## src/rtl/alu_arbiter.sv

```systemverilog
// Round-robin front end that shares one external combinational ALU between two
// requesters; each accepted op runs for one cycle and lands in that port's response slot.
module alu_arbiter (
    input  logic        clk,
    input  logic        reset,
    input  logic        req_valid_0,
    input  logic        req_valid_1,
    output logic        req_ready_0,
    output logic        req_ready_1,
    input  logic [31:0] req_a_0,
    input  logic [31:0] req_a_1,
    input  logic [31:0] req_b_0,
    input  logic [31:0] req_b_1,
    input  logic [3:0]  req_ctrl_0,
    input  logic [3:0]  req_ctrl_1,
    output logic        resp_valid_0,
    output logic        resp_valid_1,
    input  logic        resp_ready_0,
    input  logic        resp_ready_1,
    output logic [31:0] resp_result_0,
    output logic [31:0] resp_result_1,
    output logic        resp_zero_0,
    output logic        resp_zero_1,
    output logic [31:0] alu_a,
    output logic [31:0] alu_b,
    output logic [3:0]  alu_ctrl,
    input  logic [31:0] alu_result,
    input  logic        alu_zero,
    output logic        busy
);

    typedef enum logic {IDLE = 1'b0, EXEC = 1'b1} state_t;

    localparam logic [3:0] NOP_CTRL = 4'b1111;

    state_t      state_reg, state_next;
    logic        last_grant_reg;
    logic        owner_reg;
    logic [31:0] op_a_reg, op_b_reg;
    logic [3:0]  op_ctrl_reg;

    logic [1:0]  resp_valid_reg;
    logic [31:0] resp_result_reg [2];
    logic [1:0]  resp_zero_reg;
    logic [1:0]  resp_ready_vec;

    logic        elig_0, elig_1;
    logic        grant_any;
    logic        grant;
    logic        accept;
    logic        finish;

    // A port with an unconsumed response may not issue again.
    assign elig_0    = req_valid_0 & ~resp_valid_reg[0];
    assign elig_1    = req_valid_1 & ~resp_valid_reg[1];
    assign grant_any = elig_0 | elig_1;
    assign grant     = (elig_0 & elig_1) ? ~last_grant_reg : elig_1;
    assign accept    = (state_reg == IDLE) & grant_any;
    assign finish    = (state_reg == EXEC);

    assign resp_ready_vec = {resp_ready_1, resp_ready_0};

    always_ff @(posedge clk or posedge reset) begin
        if (reset) begin
            state_reg <= IDLE;
        end else begin
            state_reg <= state_next;
        end
    end

    always_comb begin
        state_next = state_reg;
        case (state_reg)
            IDLE: if (accept) state_next = EXEC;
            EXEC: state_next = IDLE;
            default: state_next = IDLE;
        endcase
    end

    always_comb begin
        req_ready_0 = 1'b0;
        req_ready_1 = 1'b0;
        busy        = 1'b0;
        alu_a       = 32'd0;
        alu_b       = 32'd0;
        alu_ctrl    = NOP_CTRL;
        case (state_reg)
            IDLE: begin
                req_ready_0 = grant_any & ~grant;
                req_ready_1 = grant_any & grant;
            end
            EXEC: begin
                busy     = 1'b1;
                alu_a    = op_a_reg;
                alu_b    = op_b_reg;
                alu_ctrl = op_ctrl_reg;
            end
            default: ;
        endcase
    end

    // Operands are sampled only on the handshake; withdrawn requests leave no trace.
    always_ff @(posedge clk or posedge reset) begin
        if (reset) begin
            owner_reg      <= 1'b0;
            last_grant_reg <= 1'b1;
            op_a_reg       <= 32'd0;
            op_b_reg       <= 32'd0;
            op_ctrl_reg    <= 4'd0;
        end else begin
            if (accept) begin
                owner_reg   <= grant;
                op_a_reg    <= grant ? req_a_1 : req_a_0;
                op_b_reg    <= grant ? req_b_1 : req_b_0;
                op_ctrl_reg <= grant ? req_ctrl_1 : req_ctrl_0;
            end
            if (finish) begin
                last_grant_reg <= owner_reg;
            end
        end
    end

    // Completion and consumption never collide: a completing port's slot was empty.
    generate
        for (genvar gi = 0; gi < 2; gi++) begin : g_slot
            always_ff @(posedge clk or posedge reset) begin
                if (reset) begin
                    resp_valid_reg[gi]  <= 1'b0;
                    resp_result_reg[gi] <= 32'd0;
                    resp_zero_reg[gi]   <= 1'b0;
                end else if (finish && (owner_reg == gi[0])) begin
                    resp_valid_reg[gi]  <= 1'b1;
                    resp_result_reg[gi] <= alu_result;
                    resp_zero_reg[gi]   <= alu_zero;
                end else if (resp_valid_reg[gi] && resp_ready_vec[gi]) begin
                    resp_valid_reg[gi]  <= 1'b0;
                end
            end
        end
    endgenerate

    assign resp_valid_0  = resp_valid_reg[0];
    assign resp_valid_1  = resp_valid_reg[1];
    assign resp_result_0 = resp_result_reg[0];
    assign resp_result_1 = resp_result_reg[1];
    assign resp_zero_0   = resp_zero_reg[0];
    assign resp_zero_1   = resp_zero_reg[1];

endmodule

```

## config.mk

```make
export PLATFORM = ihp-sg13g2
export DESIGN_NAME = alu_arbiter
export DESIGN_NICKNAME = d
export VERILOG_FILES = /design/src/rtl/alu_arbiter.sv
export SDC_FILE = /design/constraint.sdc
export NUM_CORES = 1
export LEC_CHECK = 0
export ABC_AREA = 1
export BUFFER_PORTS_ARGS = -buffer_cell sg13g2_buf_2
export CORE_UTILIZATION = 50
export CTS_CLUSTER_SIZE = 8
export DETAILED_ROUTE_END_ITERATION = 12
export PLACE_DENSITY = 0.79
export SLEW_MARGIN = 20
export SYNTH_ARGS = -nofsm -noshare
export SYNTH_HDL_FRONTEND = slang
export SYNTH_SLANG_ARGS = --single-unit
```

## constraint.sdc

```tcl
create_clock -name clk -period 3.7 [get_ports clk]
set_input_delay 0.555 -clock clk [delete_from_list [all_inputs] [get_ports clk]]
set_output_delay 0.555 -clock clk [all_outputs]
set_load 0.02 [all_outputs]
```

==> results.cfg <==
[power]
power_mw = 7.63
powerDensity_nw_per_um2 = 449
ir_drop_mv = 11.2
p_leak_nw = 602

[clock_tree]
clock_sinks = 139
htreeDepth = 5
root_buffer = buf_8
ctsHoldBuffers = 0
numCtsBuffers = 49
cts_buffer_depth = 3
cts_resized = 0
cts_setup_buffers = 0
path_clk_slew_ns = 0.03
cts_tree = built
clock_latency_ns = 0.37

[logic_synthesis]
synth_area_leaders = dfrbpq_1 54%, nand2_1 13%, nand3_1 9.9%
synth_area_per_cell_sq_um = 15.0
synth_nets = 1014
syn-cell-area_sq_um = 12600
seq_area_frac_synth = 0.541
yosys_warnings = 1
synth_top_area_frac = 0.541
synth.distinct_cells = 17
synth-seq-cells = 139
synthCells = 839
yosysTopAreaCell = dfrbpq_1

[worst_setup_path]
slowest_delay_ns = 0.25
cp_slowest_cell = dfrbpq_1
cp-start-kind = register
cp_max_fo = 8
path_class = reg2out
crit_chain = buf_1 > buf_1 > buf_1 > buf_1 > buf_1 > nand2_1 > inv_1 > buf_2
worst_path_most_repeated_cell = buf_1
crit_arrival_ns = 1.76
crit_required_ns = 3.14
worst_setup_path_end_kind = primary output

[floorplan]
rows = 41
tap_cells = 0
start_util = 0.513
ios = 314
die_x_um = 194
dieHeight_um = 194
core-area_sq_um = 24500
die_area_sq_um = 37500

[place]
port_buffers = 313
place_congestion = 0.618
place_hpwl_mm = 27.5
dp_slack_ns = 1.70
placed_cell_area_sq_um = 15400
dpl.cell_count = 1197

[grt]
grt_pass1_vias = 7309
grt_max_degree = 17
grt_pass1_wl_mm = 52.4
groute.usage.overall = 0.124
gr-total-overflow = 0
grt_antenna_before_repair = 0

[cells_and_area]
final_util = 0.692
n_antenna_cell = 0
area_growth_pct = 34.9
multiInputGateArea_sq_um = 4210
fin_cells = 1257
nets = 1423
final_area_sq_um = 17000
fillers = 1172
layout-drive-gt1-share = 0.296
register_area_sq_um = 6810

[sta]
tightest_slew_ns = 0.282
fmax_mhz = 432
drv_fanout = 1
worst_clock_skew_ns = 0.00914
hold_slack_ns = 0.285
fin_ws_ns = 1.39
slew_headroom = 0.887
rsz0062_at_grt = false
fin_crit_sh = 0.625
setup_viol_count_final = 0
hold_viol = 0
setup_tns_ns = 0
slew_violations = 0
final.min_clock_period_ns = 2.31

[routing]
drt_first_pass_iters = 4
metal3WireLength_mm = 16.2
drt-metal2-wl_mm = 17.9
routed_via_density = 5.68
num_vias = 7141
ant_nets = 0
top_layer = Metal5
wl_per_cell_um = 28.2
wl_metal4_mm = 1.25
drc = 0
drtIter0Drc = 441
wl_mm = 35.4

[run_status]
status = complete, but fails checks
violations = fanout limit

[worst_hold_path]
hold_path_class = reg2reg

[job]
maxCapViolCount = 0
==> cells in the final DEF (no fill, tap or decap), types with 4 or more instances in the layout <==
cell type  instances
nand2b_1           4
nand4_1           54
buf_16            16
buf_2            314
inv_2              4
buf_1            110
nand2_1          230
dfrbpq_1         139
buf_8             33
nand3_1          137
o21ai_1           70
inv_1            140
==> layer usage <==
layer   vias to the layer above  track usage
Metal1                     3635            -
Metal2                     3276        0.306
Metal3                      226        0.197
Metal4                        4      0.00237
Metal5                        -            0
==> critical path, delay by kind of cell (launching register included) <==
| family | cells | cell delay (ns) |
|---|---|---|
| flip-flops | 1 | 0.25 |
| buffers and inverters | 7 | 1.06 |
| AND/OR/NAND/NOR | 1 | 0.09 |
==> power breakdown <==
group	switching [mW]	internal [mW]	total, mW
clock network	0.559	1.29	1.85
registers	0.275	3.08	3.36
logic	1.56	0.867	2.42
total	2.39	5.24	7.63
==> path summary, 6_finish.rpt <==
path,start,end,slack [ns],cells after the start
setup reg to reg,finish$_DFF_PP0_,op_b_reg[6]$_DFFE_PP0P_,2.07,8
hold / removal,last_grant_reg$_DFFE_PP1P_,last_grant_reg$_DFFE_PP1P_,0.28,2
max in group asynchronous,reset,resp_result_1[7]$_DFFE_PP0P_,2.17,6
min in group asynchronous,reset,resp_result_0[25]$_DFFE_PP0P_,0.53,2
setup / recovery,finish$_DFF_PP0_,alu_b[18],1.39,8
hold reg to reg,last_grant_reg$_DFFE_PP1P_,last_grant_reg$_DFFE_PP1P_,0.28,2
==> synthesized netlist by cell type (all sizes together) <==
master and number:
a21oi 1, buf 66, dfrbpq 139, inv 135
nand2 232, nand2b 4, nand3 137, nand4 54
nor2 1, o21ai 70
==> cell type report <==
class / instances / area share
Multi-Input combinational cell: 499 / 0.248
Clock inverter: 11 / 0.00352
Timing Repair Buffer: 424 / 0.215
Inverter: 135 / 0.0443
Clock buffer: 49 / 0.0885
Sequential cell: 139 / 0.401
==> cell families (layout without fill, tap and decap cells) <==
| family | after synthesis | after routing | share of synthesized area |
|---|---|---|---|
| AO/OA/AOI/OAI | 71 | 71 | 0.0516 |
| flip-flops | 139 | 139 | 0.541 |
| buffers and inverters | 201 | 619 | 0.125 |
| AND/OR/NAND/NOR | 428 | 428 | 0.283 |
Power figures use the tool's default switching activity.
